`src/rtl/adxl355_spi_reader_if.sv`:
```
// Signal bundle between adxl355_spi_reader and its neighbours: drdy request, SPI bus, samples.
// ADXL355_OVERRUN_CNT_EN adds the o_overrun counter to the bundle.
interface adxl355_spi_reader_if;
  logic               i_clk_drdy;
  logic               o_csn;
  logic               o_sclk;
  logic               o_mosi;
  logic               i_miso;
  logic signed [19:0] o_x;
  logic signed [19:0] o_y;
  logic signed [19:0] o_z;
  // o_valid is a one-cycle strobe with no ready: the consumer must take every sample,
  // and o_x/o_y/o_z stay stable until the next strobe.
  logic               o_valid;
  logic               o_busy;
  logic [2:0]         o_dbg_state;
`ifdef ADXL355_OVERRUN_CNT_EN
  logic [15:0]        o_overrun;

  modport master (
    input  i_clk_drdy, i_miso,
    output o_csn, o_sclk, o_mosi, o_x, o_y, o_z, o_valid, o_busy, o_dbg_state, o_overrun
  );
  modport slave (
    output i_clk_drdy, i_miso,
    input  o_csn, o_sclk, o_mosi, o_x, o_y, o_z, o_valid, o_busy, o_dbg_state, o_overrun
  );
`else
  modport master (
    input  i_clk_drdy, i_miso,
    output o_csn, o_sclk, o_mosi, o_x, o_y, o_z, o_valid, o_busy, o_dbg_state
  );
  modport slave (
    output i_clk_drdy, i_miso,
    input  o_csn, o_sclk, o_mosi, o_x, o_y, o_z, o_valid, o_busy, o_dbg_state
  );
`endif
endinterface

```
`src/rtl/adxl355_spi_reader.sv`:
```
// SPI mode-0 burst reader for ADXL355 XDATA3..ZDATA1, one burst per drdy pulse.
// Optional ADXL355_OVERRUN_CNT_EN adds a saturating count of drdy pulses seen while busy.
module adxl355_spi_reader #(
  parameter int         clk_half_div = 4,
  parameter logic [7:0] first_reg    = 8'h08,
  parameter int         cs_setup     = 4,
  parameter int         cs_hold      = 4
) (
  input  logic                 i_clk,
  input  logic                 i_rst,
  adxl355_spi_reader_if.master bus
);

  typedef enum logic [2:0] {
    ST_IDLE  = 3'd0,
    ST_SETUP = 3'd1,
    ST_SHIFT = 3'd2,
    ST_HOLD  = 3'd3,
    ST_DONE  = 3'd4
  } state_e;

  localparam int PH_W     = $clog2(clk_half_div) + 1;
  localparam int WAIT_MAX = (cs_setup > cs_hold) ? cs_setup : cs_hold;
  localparam int WAIT_W   = $clog2(WAIT_MAX + 1);

  localparam logic [PH_W-1:0]   PH_LAST    = PH_W'(clk_half_div - 1);
  localparam logic [WAIT_W-1:0] SETUP_LAST = WAIT_W'(cs_setup - 1);
  localparam logic [WAIT_W-1:0] HOLD_LAST  = WAIT_W'(cs_hold - 1);
  localparam logic [6:0]        BIT_LAST   = 7'd79;
  localparam logic [6:0]        CMD_BITS   = 7'd8;
  localparam logic [7:0]        CMD_BYTE   = {first_reg[6:0], 1'b1};

  state_e            state_q, state_d;
  logic [PH_W-1:0]   ph_q, ph_d;
  logic [6:0]        bit_q, bit_d;
  logic [WAIT_W-1:0] wait_q, wait_d;
  logic              sclk_q, sclk_d;
  logic [7:0]        tx_q, tx_d;
  logic [71:0]       rx_q, rx_d;
  logic [19:0]       x_q, x_d;
  logic [19:0]       y_q, y_d;
  logic [19:0]       z_q, z_d;

  always_ff @(posedge i_clk) begin
    if (i_rst) begin
      state_q <= ST_IDLE;
      ph_q    <= '0;
      bit_q   <= '0;
      wait_q  <= '0;
      sclk_q  <= 1'b0;
      tx_q    <= '0;
      rx_q    <= '0;
      x_q     <= '0;
      y_q     <= '0;
      z_q     <= '0;
    end else begin
      state_q <= state_d;
      ph_q    <= ph_d;
      bit_q   <= bit_d;
      wait_q  <= wait_d;
      sclk_q  <= sclk_d;
      tx_q    <= tx_d;
      rx_q    <= rx_d;
      x_q     <= x_d;
      y_q     <= y_d;
      z_q     <= z_d;
    end
  end

  always_comb begin
    state_d = state_q;
    ph_d    = ph_q;
    bit_d   = bit_q;
    wait_d  = wait_q;
    sclk_d  = sclk_q;
    tx_d    = tx_q;
    rx_d    = rx_q;
    x_d     = x_q;
    y_d     = y_q;
    z_d     = z_q;

    case (state_q)
      ST_IDLE: begin
        if (bus.i_clk_drdy) begin
          state_d = ST_SETUP;
          tx_d    = CMD_BYTE;
          rx_d    = '0;
          bit_d   = '0;
          ph_d    = '0;
          wait_d  = '0;
        end
      end

      ST_SETUP: begin
        if (wait_q == SETUP_LAST) begin
          state_d = ST_SHIFT;
          wait_d  = '0;
        end else begin
          wait_d = wait_q + 1'b1;
        end
      end

      ST_SHIFT: begin
        if (ph_q == PH_LAST) begin
          ph_d = '0;
          if (!sclk_q) begin
            // Rising edge: sensor data is stable, capture it; command-phase bits are dropped.
            sclk_d = 1'b1;
            if (bit_q >= CMD_BITS) begin
              rx_d = {rx_q[70:0], bus.i_miso};
            end
          end else begin
            // Falling edge opens the next bit's low phase, so MOSI advances here.
            sclk_d = 1'b0;
            tx_d   = {tx_q[6:0], 1'b0};
            if (bit_q == BIT_LAST) begin
              state_d = ST_HOLD;
            end else begin
              bit_d = bit_q + 1'b1;
            end
          end
        end else begin
          ph_d = ph_q + 1'b1;
        end
      end

      ST_HOLD: begin
        if (wait_q == HOLD_LAST) begin
          state_d = ST_DONE;
          wait_d  = '0;
          // Each axis is the top 20 bits of its 3-byte group; the low nibble is reserved.
          x_d     = rx_q[71:52];
          y_d     = rx_q[47:28];
          z_d     = rx_q[23:4];
        end else begin
          wait_d = wait_q + 1'b1;
        end
      end

      ST_DONE: begin
        state_d = ST_IDLE;
      end

      default: begin
        state_d = ST_IDLE;
      end
    endcase
  end

  logic unused_nibbles;
  assign unused_nibbles = ^{rx_q[51:48], rx_q[27:24], rx_q[3:0], first_reg[7]};

`ifdef ADXL355_OVERRUN_CNT_EN
  logic [15:0] ovr_q, ovr_d;

  always_comb begin
    ovr_d = ovr_q;
    if (bus.i_clk_drdy && (state_q != ST_IDLE) && (ovr_q != 16'hFFFF)) begin
      ovr_d = ovr_q + 16'd1;
    end
  end

  always_ff @(posedge i_clk) begin
    if (i_rst) begin
      ovr_q <= '0;
    end else begin
      ovr_q <= ovr_d;
    end
  end

  assign bus.o_overrun = ovr_q;
`endif

  assign bus.o_csn       = !((state_q == ST_SETUP) || (state_q == ST_SHIFT) || (state_q == ST_HOLD));
  assign bus.o_sclk      = sclk_q;
  assign bus.o_mosi      = tx_q[7];
  assign bus.o_x         = $signed(x_q);
  assign bus.o_y         = $signed(y_q);
  assign bus.o_z         = $signed(z_q);
  assign bus.o_valid     = (state_q == ST_DONE);
  assign bus.o_busy      = (state_q != ST_IDLE);
  assign bus.o_dbg_state = state_q;

endmodule
```
`src/flat_wrapper.sv`:
```
// flat-port wrapper written by rule: the top's interface ports become plain ports
module adxl355_spi_reader_flat 
#(
  parameter int         clk_half_div = 4,
  parameter logic [7:0] first_reg    = 8'h08,
  parameter int         cs_setup     = 4,
  parameter int         cs_hold      = 4
)
  (i_clk, i_rst, bus_i_clk_drdy, bus_i_miso, bus_o_csn, bus_o_sclk, bus_o_mosi, bus_o_x, bus_o_y, bus_o_z, bus_o_valid, bus_o_busy, bus_o_dbg_state);
  adxl355_spi_reader_if bus_i ();
  input  logic i_clk;
  input  logic i_rst;
  input wire logic [$bits(bus_i.i_clk_drdy)-1:0] bus_i_clk_drdy;
  input wire logic [$bits(bus_i.i_miso)-1:0] bus_i_miso;
  output wire logic [$bits(bus_i.o_csn)-1:0] bus_o_csn;
  output wire logic [$bits(bus_i.o_sclk)-1:0] bus_o_sclk;
  output wire logic [$bits(bus_i.o_mosi)-1:0] bus_o_mosi;
  output wire logic [$bits(bus_i.o_x)-1:0] bus_o_x;
  output wire logic [$bits(bus_i.o_y)-1:0] bus_o_y;
  output wire logic [$bits(bus_i.o_z)-1:0] bus_o_z;
  output wire logic [$bits(bus_i.o_valid)-1:0] bus_o_valid;
  output wire logic [$bits(bus_i.o_busy)-1:0] bus_o_busy;
  output wire logic [$bits(bus_i.o_dbg_state)-1:0] bus_o_dbg_state;
  assign bus_i.i_clk_drdy = bus_i_clk_drdy;
  assign bus_i.i_miso = bus_i_miso;
  assign bus_o_csn = bus_i.o_csn;
  assign bus_o_sclk = bus_i.o_sclk;
  assign bus_o_mosi = bus_i.o_mosi;
  assign bus_o_x = bus_i.o_x;
  assign bus_o_y = bus_i.o_y;
  assign bus_o_z = bus_i.o_z;
  assign bus_o_valid = bus_i.o_valid;
  assign bus_o_busy = bus_i.o_busy;
  assign bus_o_dbg_state = bus_i.o_dbg_state;
  adxl355_spi_reader #(.clk_half_div(clk_half_div), .first_reg(first_reg), .cs_setup(cs_setup), .cs_hold(cs_hold)) u_core (.i_clk(i_clk), .i_rst(i_rst), .bus(bus_i));
endmodule
```
`config.mk`:
```
export PLATFORM = asap7
export DESIGN_NAME = adxl355_spi_reader_flat
export DESIGN_NICKNAME = d
export VERILOG_FILES = /design/src/rtl/adxl355_spi_reader_if.sv /design/src/rtl/adxl355_spi_reader.sv /design/src/flat_wrapper.sv
export SDC_FILE = /design/constraint.sdc
export NUM_CORES = 1
export LEC_CHECK = 0
export BUFFER_PORTS_ARGS = -buffer_cell BUFx4_ASAP7_75t_R
export CAP_MARGIN = 15
export CORE_ASPECT_RATIO = 0.75
export CORE_MARGIN = 2
export CORE_UTILIZATION = 64
export CORNER = BC
export CTS_CLUSTER_DIAMETER = 25
export DETAILED_ROUTE_END_ITERATION = 12
export GPL_ROUTABILITY_DRIVEN = 1
export PLACE_DENSITY_LB_ADDON = 0.1
export SLEW_MARGIN = 25
export SYNTH_ARGS = -nofsm -noshare
export SYNTH_HDL_FRONTEND = slang
export SYNTH_SLANG_ARGS = --single-unit
export TNS_END_PERCENT = 100
```
`constraint.sdc`:
```
# times in ps, capacitances in fF
create_clock -name i_clk -period 500 [get_ports i_clk]
set_input_delay 100 -clock i_clk [delete_from_list [all_inputs] [get_ports i_clk]]
set_output_delay 100 -clock i_clk [all_outputs]
set_load 2 [all_outputs]
```
Yosys cells after proc, flatten, opt, wreduce, memory -nomap -nowiden:

Index checks and enable logic that the tools add are counted.

* add/subtract/negate cells: 3
* muxes and demuxes: 27
* reduce and logical (&&, ||, !) cells: 16
* equality and inequality tests: 16
* $lt $le $gt $ge: 1

Operators with widths (number)
* $mux W72: 4
* $pmux W72 S2: 1
* $mux W7: 4
* $mux W3: 9
* $mux W8: 3
* $pmux W8 S2: 1
* $pmux W7 S2: 1
* $eq A3 B2 Y1 const B: 4
* $ne A2 B1 Y1 const B: 6
* $pmux W3 S2: 2
* $pmux W3 S4: 1
* $reduce_and A5 Y1: 2
* $reduce_and A2 Y1: 4
* $add A7 B1 Y7 const B: 1
* $eq A7 B7 Y1 const B: 1
* $ge A7 B4 Y1 const B: 1
* $add A3 B1 Y3 const B: 2
* $ne A2 B2 Y1 const B: 3
* $reduce_and A6 Y1: 1
* $reduce_and A4 Y1: 1
* $reduce_bool A2 Y1: 2
* $eq A3 B1 Y1 const B: 1
* $eq A3 B3 Y1 const B: 1
* $logic_not A3 Y1: 1
* other kinds (5): 6

* bits in registers: 157

Longest topological paths before layout:

Gate-level depths: netlist of run 1.

* word-level depth: 5
* depth in mapped cells: 8

Worst setup path after synthesis of run 1:

OpenSTA, ideal clock, no wires.

* path kind: input to register
* start: in i_rst
* end: reg u_core.rx_q[14]
* setup time: 15.4 ps
* path buffers: 2
* slack: 281.9 ps
* data arrival time: 202.7 ps
* cell stages on the path: 5
* cell sequence: OR3x1 -> BUFx2 -> BUFx2 -> OR3x1 -> NAND2x1

RTL lines
* from (decl): RTL line flat_wrapper.sv:12 `input logic i_rst;`
* to (signal assigned): RTL line adxl355_spi_reader.sv:63 `rx_q <= rx_d;`
* to (decl): RTL line adxl355_spi_reader.sv:39 `logic [71:0] rx_q, rx_d;`

Worst setup path after layout of run 1:

* start: reg u_core.state_q[0] (netlist: u_core.bus.o_dbg_state[0])
* end: reg u_core.x_q[18] (netlist: u_core.bus.o_x[18])

* longest elaborated chain between the ends: 2

RTL lines
* from (decl): RTL line adxl355_spi_reader.sv:33 `state_e state_q, state_d;`
* from (signal assigned): RTL line adxl355_spi_reader.sv:57 `state_q <= state_d;`
* $eq A3 B2 Y1: RTL line adxl355_spi_reader.sv:82 `case (state_q)`
* $reduce_and A2 Y1 (no line)
* to (signal assigned): RTL line adxl355_spi_reader.sv:53 `x_q <= '0;`
* to (signal assigned): RTL line adxl355_spi_reader.sv:64 `x_q <= x_d;`
* to (decl): RTL line adxl355_spi_reader.sv:40 `logic [19:0] x_q, x_d;`

No other way between the ends.
A chain may end at the register's enable or synchronous reset.

==> results of run 1 <==
## state kept, by name, indices dropped and copies added, names as in the netlist
name,cells
u_core.rx_q,72
u_core.bus.o_x,20
u_core.bus.o_y,20
u_core.bus.o_z,20
u_core.tx_q,8
u_core.bit_q,7
u_core.bus.o_dbg_state,3
u_core.ph_q,3
u_core.wait_q,3
u_core.bus.o_sclk,1
## layer usage
metal  vias up  wire length (um)
M4          51               137
M6           0                 0
M1        2497                 -
M3         350               803
M7           -                 0
M5           0                34
M2        3314               677
## Yosys cell counts, drive strengths merged
library cell,count
DFFHQN,157
NAND2,145
OR3,142
INV,77
OA211,64
BUF,57
OR4,17
AND2,12
AND3,8
OAI21,7
OAI22,6
OA21,5
AO21,4
OR2,4
AOI21,3
NOR2,3
AND4,2
AO221,2
NOR3,2
OR5,2
AO222,1
AO32,1
AOI211,1
XOR2,1
## cells by family (layout without fill, tap and decap cells)
logic type      count (synthesis)  in the layout  synth area share, %
compound gates                 94             94                 11.7
simple gates                  337            337                 31.6
xor+xnor                        1              1                0.169
flops                         157            157                 48.1
buf+inv                       134            188                 8.44
## cell type report
cell class | instances | area [um^2] | area share, %
clock inverter | 6 | 0.554 | 0.514
inverter | 77 | 3.40 | 3.15
tap | 76 | 2.22 | 2.05
multi-input combinational | 432 | 41.5 | 38.5
timing repair buffer | 79 | 8.06 | 7.47
clock buffer | 26 | 6.37 | 5.91
sequential | 157 | 45.8 | 42.4
## power by group
part / total (mW) / leakage (nW) / switching [mW] / internal, mW
sequential: 0.478 / 25.9 / 0.00265 / 0.476
clock: 0.572 / 6.69 / 0.198 / 0.374
combinational: 0.0400 / 40.5 / 0.0295 / 0.0104
## path summary, 6_finish.rpt
| kind | startpoint | depth (start not counted) | slack [ps] | end |
|---|---|---|---|---|
| min reg2reg | u_core.rx_q[2] | 2 | 40 | u_core.rx_q[3] |
| max | u_core.bus.o_dbg_state[0] | 6 | 174 | u_core.bus.o_x[18] |
| min | u_core.rx_q[2] | 2 | 40 | u_core.rx_q[3] |
| max reg2reg | u_core.bus.o_dbg_state[0] | 6 | 174 | u_core.bus.o_x[18] |
## tightest hold or removal path, delay by kind of cell, from the launching register on
kind	cells	cell delay, ps
DFF	1	36
and+or+nand+nor	2	19
## layout by cell type, fill, tap and decap left out, drive strengths merged, types with 5 or more instances in the layout
master  instances
AND3            8
BUF           105
NAND2         145
OR4            17
OAI22           6
OA21            5
AND2           12
OA211          64
INV            83
OAI21           7
OR3           142
DFFHQN        157
## stage by stage
step                      util, %  cells
after floorplan                 -    723
after global placement       70.4    821
after detailed placement     70.4    821
after CTS                    75.2    853
after global routing         75.2    853
final                        75.2    853
==> results.sh, run 1 <==
export IMPL_layout_cell_area_excl_fill_um2=108
export IMPL_top_fanout_value_on_the_critical_path=57
export IMPL_hold_violations=0
export IMPL_ir_drop_mv=3.76
export IMPL_portBuffers=71
export IMPL_worst_path_buf_inv=2
export IMPL_post_synth_main_area_contributors="DFFHQNx1 48%, NAND2x1 13%, OR3x1 13%"
export IMPL_max_freq_mhz=3060
export IMPL_fin_hold_ws_ps=39.8
export IMPL_min_path_type="reg2reg"
export IMPL_critical_path_startpoint_type="flop"
export IMPL_cts_resized=0
export IMPL_total_leakage_power_nw=73.1
export IMPL_ys_seq_elements=157
export IMPL_finalPower_mw=1.09
export IMPL_detail_route_antenna_nets=0
export IMPL_detail_route_iter0_violations=236
export IMPL_synth_net_count=727
export IMPL_detailed_place_hpwl_mm=1.05
export IMPL_cp_cell_sequence="INVx2 > NAND2x1 > NOR3x2 > BUFx3 > NAND2x1 > OA211x2"
export IMPL_clk_transition_reported_paths_ps=12
export IMPL_drt_first_pass_iters=4
export IMPL_drc=0
export IMPL_h_tree_depth=4
export IMPL_cts_post_setup_buffers_inserted=0
export IMPL_cpPeakStageDelay_ps=68
export IMPL_power_per_cell_area_nw_per_um2=10100
export IMPL_ratio_of_cells_with_drive_above_1_in_the_final_layout_pct=26.1
export IMPL_worst_pin_slew_ps=227
export IMPL_cell_repeated_most_along_the_worst_path="NAND2x1"
export IMPL_final_setup_viol_count=0
export IMPL_critical_path_slowest_cell="NOR3x2"
export IMPL_finClkSkew_ps=4.20
export IMPL_pre_cts_slack_ps=200
export IMPL_detailed_place_area_um2=101
export IMPL_run_status="finished, final reports clean"
export IMPL_netlist_instances=723
export IMPL_final_wirelength_mm=1.65
export IMPL_cts_hold_fix_buffers=0
export IMPL_post_drt_via_cell_ratio=7.28
export IMPL_grt_start_max_net_pins=86
export IMPL_final_critical_path_setup_slack_ps=174
export IMPL_busiest_layer="M2"
export IMPL_fillers=681
export IMPL_tritoncts_clock_tree="done"
export IMPL_worst_skew_pair_late_latency_ps=63
export IMPL_layout_nets=768
export IMPL_cap_violations=0
export IMPL_numCtsBuffers=17
export IMPL_synth_top_cell_area_share_pct=48.1
export IMPL_unrepaired_setup_endpoints_after_global_routing="no"
export IMPL_synth_distinct_cells=29
export IMPL_cts_sink_count=157
export IMPL_n_antenna_cell=0
export IMPL_critical_path_endpoint_category="flop"
export IMPL_horizontal_die_dimension_um=18.1
export IMPL_grt_overflow_total=0
export IMPL_synth_top_cell_by_area="DFFHQNx1"
export IMPL_average_footprint_of_a_synthesized_cell_um2=0.132
export IMPL_initial_utilization_pct=66.3
export IMPL_m3_usage_pct=14.7
export IMPL_cell_area_after_synthesis_um2=95.2
export IMPL_ys_warnings_count=1
export IMPL_crit_type="reg2reg"
export IMPL_layout_worst_path_cycle_share_pct=65.3
export IMPL_grt_first_pass_wirelength_mm=2.68
export IMPL_avgRoutedWirePerCell_um=1.94
export IMPL_groute_usage_overall_pct=7.56
export IMPL_critPathRequiredTime_ps=554
export IMPL_routabilityCongestion=0.522
export IMPL_critPathArrivalTime_ps=380
export IMPL_max_slew_headroom_at_the_worst_pin_pct=29.2
export IMPL_synth_seq_area_share_pct=48.1
export IMPL_period_minus_slack_ps=326
export IMPL_grt_pass1_vias=5627
export IMPL_placementRows=38
export IMPL_grtUsagem2_pct=17.7
export IMPL_dieArea_um2=263
export IMPL_cts_root_buf="BUFx4"
export IMPL_vias=6212
export IMPL_critPathTopFamily="simple AND/OR/NAND/NOR gates"
export IMPL_fp_coreArea_um2=143
export IMPL_drv_slew=0
export IMPL_die_height_um=14.6
export IMPL_io_pins=72
export IMPL_cts_root_to_sink_buffers=2
export IMPL_use_m4_pct=2.51
export IMPL_syn2layout_area_growth_pct=13.3
export IMPL_setup_tns_final_ps=0
Note: power is estimated with default switching activity, not from simulation.
==> run 2, diff against run 1 <==
--- a/config.mk
+++ b/config.mk
@@ -9,7 +9,7 @@
 export CAP_MARGIN = 15
 export CORE_ASPECT_RATIO = 0.75
 export CORE_MARGIN = 2
-export CORE_UTILIZATION = 64
+export CORE_UTILIZATION = 59
 export CORNER = BC
 export CTS_CLUSTER_DIAMETER = 25
 export DETAILED_ROUTE_END_ITERATION = 12
==> constraint.sdc (replaced) <==
# times in ps, capacitances in fF
create_clock -name i_clk -period 310 [get_ports i_clk]
set_input_delay 62 -clock i_clk [delete_from_list [all_inputs] [get_ports i_clk]]
set_output_delay 62 -clock i_clk [all_outputs]
set_load 2 [all_outputs]
==> results.sh, run 2 (same netlist as run 1, synthesis figures left out) <==
export IMPL_hold_violations=0
export IMPL_die_height_um=15
export IMPL_cap_violations=0
export IMPL_sw_frac_of_total_pct=20.8
export IMPL_most_common_library_cell_in_the_layout_ignoring_fill_and_taps="DFFHQNx1"
export IMPL_detail_route_iter0_violations=266
export IMPL_seqCellArea_um2=45.8
export IMPL_largest_register_ffs=72
export IMPL_cts_sink_count=157
export IMPL_avgRoutedWirePerCell_um=1.90
export IMPL_power_sequential_fraction_pct=45.0
export IMPL_cts_post_setup_buffers_inserted=0
export IMPL_crit_type="reg2out"
export IMPL_layout_nets=773
export IMPL_detailed_place_hpwl_mm=1.06
export IMPL_finClkSkew_ps=5.49
export IMPL_comb_power_share_pct=3.9
export IMPL_netSwitchingPower_uw=357
export IMPL_fillers=792
export IMPL_cts_resized=0
export IMPL_detail_route_antenna_nets=0
export IMPL_max_slew_headroom_at_the_worst_pin_pct=51.6
export IMPL_cellInternalPower_mw=1.36
export IMPL_period_minus_slack_ps=271
export IMPL_multi_input_area_um2=41.5
export IMPL_grt_start_max_net_pins=73
export IMPL_final_setup_viol_count=0
export IMPL_grt_overflow_total=0
export IMPL_critPathRequiredTime_ps=248
export IMPL_run_status="finished, final reports clean"
export IMPL_cts_root_buf="BUFx4"
export IMPL_min_delay_start="bus_i_miso"
export IMPL_vias=6164
export IMPL_routabilityCongestion=0.553
export IMPL_h_tree_depth=4
export IMPL_setup_tns_final_ps=0
export IMPL_fp_coreArea_um2=157
export IMPL_clock_power_share_pct=51.1
export IMPL_syn2layout_area_growth_pct=13.6
export IMPL_worst_r2r_startpoint="u_core.bus.o_dbg_state[0]"
export IMPL_placed_cells_incl_taps=830
export IMPL_timing_critical_path_from="u_core.bus.o_dbg_state[0]"
export IMPL_clk_transition_reported_paths_ps=12
export IMPL_placementRows=40
export IMPL_io_pins=72
export IMPL_drc=0
export IMPL_drt_first_pass_iters=4
export IMPL_unrepaired_setup_endpoints_after_global_routing="no"
export IMPL_cts_root_to_sink_buffers=2
export IMPL_ir_drop_mv=6.81
export IMPL_critPathArrivalTime_ps=209
export IMPL_critical_path_startpoint_type="flop"
export IMPL_instances_no_fill=862
export IMPL_worst_pin_slew_ps=155
export IMPL_n_antenna_cell=0
export IMPL_drv_slew=0
export IMPL_groute_usage_overall_pct=7.11
export IMPL_total_leakage_power_nw=73.2
export IMPL_numCtsBuffers=17
export IMPL_dieArea_um2=280
export IMPL_horizontal_die_dimension_um=18.7
export IMPL_grt_pass1_vias=5611
export IMPL_post_drt_via_cell_ratio=7.15
export IMPL_top_fanout_value_on_the_critical_path=10
export IMPL_max_freq_mhz=3680
export IMPL_tritoncts_clock_tree="done"
export IMPL_final_wirelength_mm=1.64
export IMPL_register_with_the_most_flip_flops="u_core.rx_q"
export IMPL_grt_first_pass_wirelength_mm=2.67
export IMPL_portBuffers=71
export IMPL_ratio_of_cells_with_drive_above_1_in_the_final_layout_pct=26.6
export IMPL_min_path_type="in2reg"
export IMPL_power_per_cell_area_nw_per_um2=15900
export IMPL_layout_worst_path_cycle_share_pct=87.6
export IMPL_critical_path_endpoint_category="output port"
export IMPL_mostFrequentLayoutCells="157 x DFFHQNx1, 143 x NAND2x1, 142 x OR3x1"
export IMPL_cts_hold_fix_buffers=0
export IMPL_initial_utilization_pct=60.4
export IMPL_worst_skew_pair_late_latency_ps=64
run 2: cell count changes in the layout (fill, tap and decap cells not counted), sizes merged:
cell and delta:
BUF +8, INV -3
run 2: layer usage:
metal,vias up,track usage [%],wire length (um)
M5,0,1.63,32
M3,317,14.0,815
M7,-,0,0
M6,0,0,0
M2,3275,16.4,674
M4,65,2.50,114
M1,2507,-,-
run 2: per-stage QoR:
stage / area, um^2 / utilization (%) / power, mW / hold WS (ps) / setup WS (ps)
5_1_grt: 108 / 68.6 / 1.74 / 22.6 / 29.6
2_1_floorplan: 95.2 / - / 0.860 / 39.2 / 108
4_1_cts: 108 / 68.6 / 1.72 / 24.9 / 38.7
3_5_place_dp: 102 / 64.5 / 0.862 / 40.8 / 70.0
3_3_place_gp: 102 / 64.5 / 0.861 / 40.5 / 75.3
6_report: 108 / 68.6 / 1.71 / 25.5 / 38.5
run 2: cell type report:
type | count | area share [%]
Timing Repair Buffer | 84 | 7.92
Clock inverter | 3 | 0.229
Tap cell | 80 | 2.16
Clock buffer | 29 | 5.81
Inverter | 77 | 3.14
Multi-Input combinational cell | 432 | 38.4
Sequential cell | 157 | 42.4
run 2: critical path, stage by stage (launching register included):
cell and delay [ps]:
DFFHQNx1 68, AND3x1 37, INVx1 17, BUFx4 24
run 2: worst paths after layout:
| check | end | slack (ps) | cells after the start |
|---|---|---|---|
| worst min-delay path | u_core.rx_q[0] | 26 | 4 |
| worst min register to register | u_core.rx_q[27] | 41 | 2 |
| worst max-delay path | bus_o_busy | 39 | 3 |
| worst max register to register | u_core.rx_q[18] | 64 | 6 |
run 2: power by group through the flow:
stage / logic, mW / clock network, mW / registers, mW
5_1_grt: 0.0702 / 0.904 / 0.771
4_1_cts: 0.0670 / 0.879 / 0.772
6_report: 0.0673 / 0.875 / 0.771
2_1_floorplan: 0.0665 / 0 / 0.794
3_5_place_dp: 0.0667 / 0 / 0.796
3_3_place_gp: 0.0657 / 0 / 0.796
==> run 3, diff against run 2 <==
--- a/config.mk
+++ b/config.mk
@@ -9,8 +9,9 @@
 export CAP_MARGIN = 15
 export CORE_ASPECT_RATIO = 0.75
 export CORE_MARGIN = 2
-export CORE_UTILIZATION = 59
+export CORE_UTILIZATION = 61
 export CORNER = BC
+export CTS_BUF_LIST = BUFx4_ASAP7_75t_R
 export CTS_CLUSTER_DIAMETER = 25
 export DETAILED_ROUTE_END_ITERATION = 12
 export GPL_ROUTABILITY_DRIVEN = 1
==> results.sh, run 3 (same netlist as run 1, synthesis figures left out) <==
export IMPL_critPathRequiredTime_ps=248
export IMPL_cpPeakStageDelay_ps=69
export IMPL_instances_no_fill=858
export IMPL_layout_nets=771
export IMPL_critical_path_endpoint_category="output port"
export IMPL_multi_input_area_um2=41.5
export IMPL_power_per_cell_area_nw_per_um2=12300
export IMPL_cp_cell_sequence="AND3x1 > INVx1 > BUFx4"
export IMPL_min_path_type="in2reg"
export IMPL_cap_violations=0
export IMPL_tritoncts_clock_tree="done"
export IMPL_unrepaired_setup_endpoints_after_global_routing="no"
export IMPL_seqCellArea_um2=45.8
export IMPL_max_slew_headroom_at_the_worst_pin_pct=54.4
export IMPL_vias=6146
export IMPL_routabilityCongestion=0.545
export IMPL_dieArea_um2=273
export IMPL_m3_wirelength_um=743
export IMPL_worst_pin_slew_ps=146
export IMPL_grt_overflow_total=0
export IMPL_setup_tns_final_ps=0
export IMPL_io_pins=72
export IMPL_final_wirelength_mm=1.58
export IMPL_run_status="finished, final reports clean"
export IMPL_critical_path_slowest_cell="DFFHQNx1"
export IMPL_cts_hold_fix_buffers=0
export IMPL_most_common_library_cell_in_the_layout_ignoring_fill_and_taps="DFFHQNx1"
export IMPL_portBuffers=71
export IMPL_detailed_place_hpwl_mm=1.04
export IMPL_drc=0
export IMPL_numCtsBuffers=17
export IMPL_fp_coreArea_um2=151
export IMPL_groute_usage_overall_pct=7.10
export IMPL_critPathArrivalTime_ps=204
export IMPL_layout_worst_path_cycle_share_pct=85.9
export IMPL_fillers=782
export IMPL_post_drt_via_cell_ratio=7.16
export IMPL_die_height_um=14.8
export IMPL_syn2layout_area_growth_pct=9.62
export IMPL_placed_cells_incl_taps=826
export IMPL_grt_pass1_vias=5620
export IMPL_wl_m4_um=121
export IMPL_detail_route_iter0_violations=245
export IMPL_ir_drop_mv=4.19
export IMPL_grt_start_max_net_pins=73
export IMPL_grt_first_pass_wirelength_mm=2.61
export IMPL_final_setup_viol_count=0
export IMPL_h_tree_depth=4
export IMPL_crit_type="reg2out"
export IMPL_total_leakage_power_nw=69.1
export IMPL_ratio_of_cells_with_drive_above_1_in_the_final_layout_pct=26.4
export IMPL_max_freq_mhz=3760
export IMPL_avgRoutedWirePerCell_um=1.84
export IMPL_largest_register_ffs=72
export IMPL_cts_root_buf="BUFx4"
export IMPL_mostFrequentLayoutCells="157 x DFFHQNx1, 143 x NAND2x1, 142 x OR3x1"
export IMPL_horizontal_die_dimension_um=18.4
export IMPL_period_minus_slack_ps=266
export IMPL_drv_slew=0
export IMPL_top_fanout_value_on_the_critical_path=10
export IMPL_wl_m2_um=678
export IMPL_cts_resized=0
export IMPL_hold_violations=0
export IMPL_cts_root_to_sink_buffers=2
export IMPL_clk_transition_reported_paths_ps=20
export IMPL_detail_route_antenna_nets=0
export IMPL_drt_first_pass_iters=4
export IMPL_critical_path_startpoint_type="flop"
export IMPL_placementRows=39
export IMPL_register_with_the_most_flip_flops="u_core.rx_q"
export IMPL_topRoutingLayerUsed="M5"
export IMPL_worst_skew_pair_late_latency_ps=56
export IMPL_initial_utilization_pct=62.9
export IMPL_finClkSkew_ps=4.35
export IMPL_n_antenna_cell=0
export IMPL_cts_post_setup_buffers_inserted=0
export IMPL_cts_sink_count=157
[run 3: through the flow]
stage | utilization [%] | area [um^2] | power [mW] | hold WS, ps | setup slack [ps]
floorplan | - | 95.2 | 0.860 | 39.2 | 108
global placement | 67.0 | 101 | 0.861 | 40.4 | 64.6
detailed placement | 67.0 | 101 | 0.862 | 41.0 | 61.4
CTS | 69.0 | 104 | 1.28 | 29.8 | 42.7
global route | 69.0 | 104 | 1.31 | 27.6 | 35.2
finish | 69.0 | 104 | 1.28 | 30.4 | 43.7
[run 3: final timing paths]
check | startpoint | end | slack [ps] | cells past startpoint
max | u_core.bus.o_dbg_state[0] | bus_o_busy | 44 | 3
min | bus_i_miso | u_core.rx_q[0] | 30 | 4
max reg2reg | u_core.bus.o_dbg_state[0] | u_core.rx_q[38] | 61 | 6
min reg2reg | u_core.rx_q[48] | u_core.rx_q[49] | 40 | 2
[run 3: power breakdown]
group | internal, mW | switching [mW] | leakage [nW]
combinational | 0.0185 | 0.0474 | 41.0
sequential | 0.762 | 0.00420 | 25.9
clock | 0.172 | 0.275 | 2.14
[run 3: critical path: cells and delay by family, from the launching register on]
kind | cells | cell delay (ps)
and+or+nand+nor | 1 | 37
buffers and inverters | 2 | 41
DFF | 1 | 69
[run 3: area by class of cell]
type | instances | share of cell area (%)
clock inverter | 12 | 0.866
clock buffer | 20 | 1.96
multi-input combinational | 432 | 39.8
inverter | 77 | 3.26
sequential | 157 | 43.9
timing repair buffer | 82 | 8.09
tap | 78 | 2.18
[run 3: per-layer routing]
layer  global-route usage (%)  vias to the layer above
M7                          0                        -
M6                          0                        0
M5                       1.98                        0
M4                       2.66                       53
M3                       13.4                      290
M2                       16.7                     3300
M1                          -                     2503
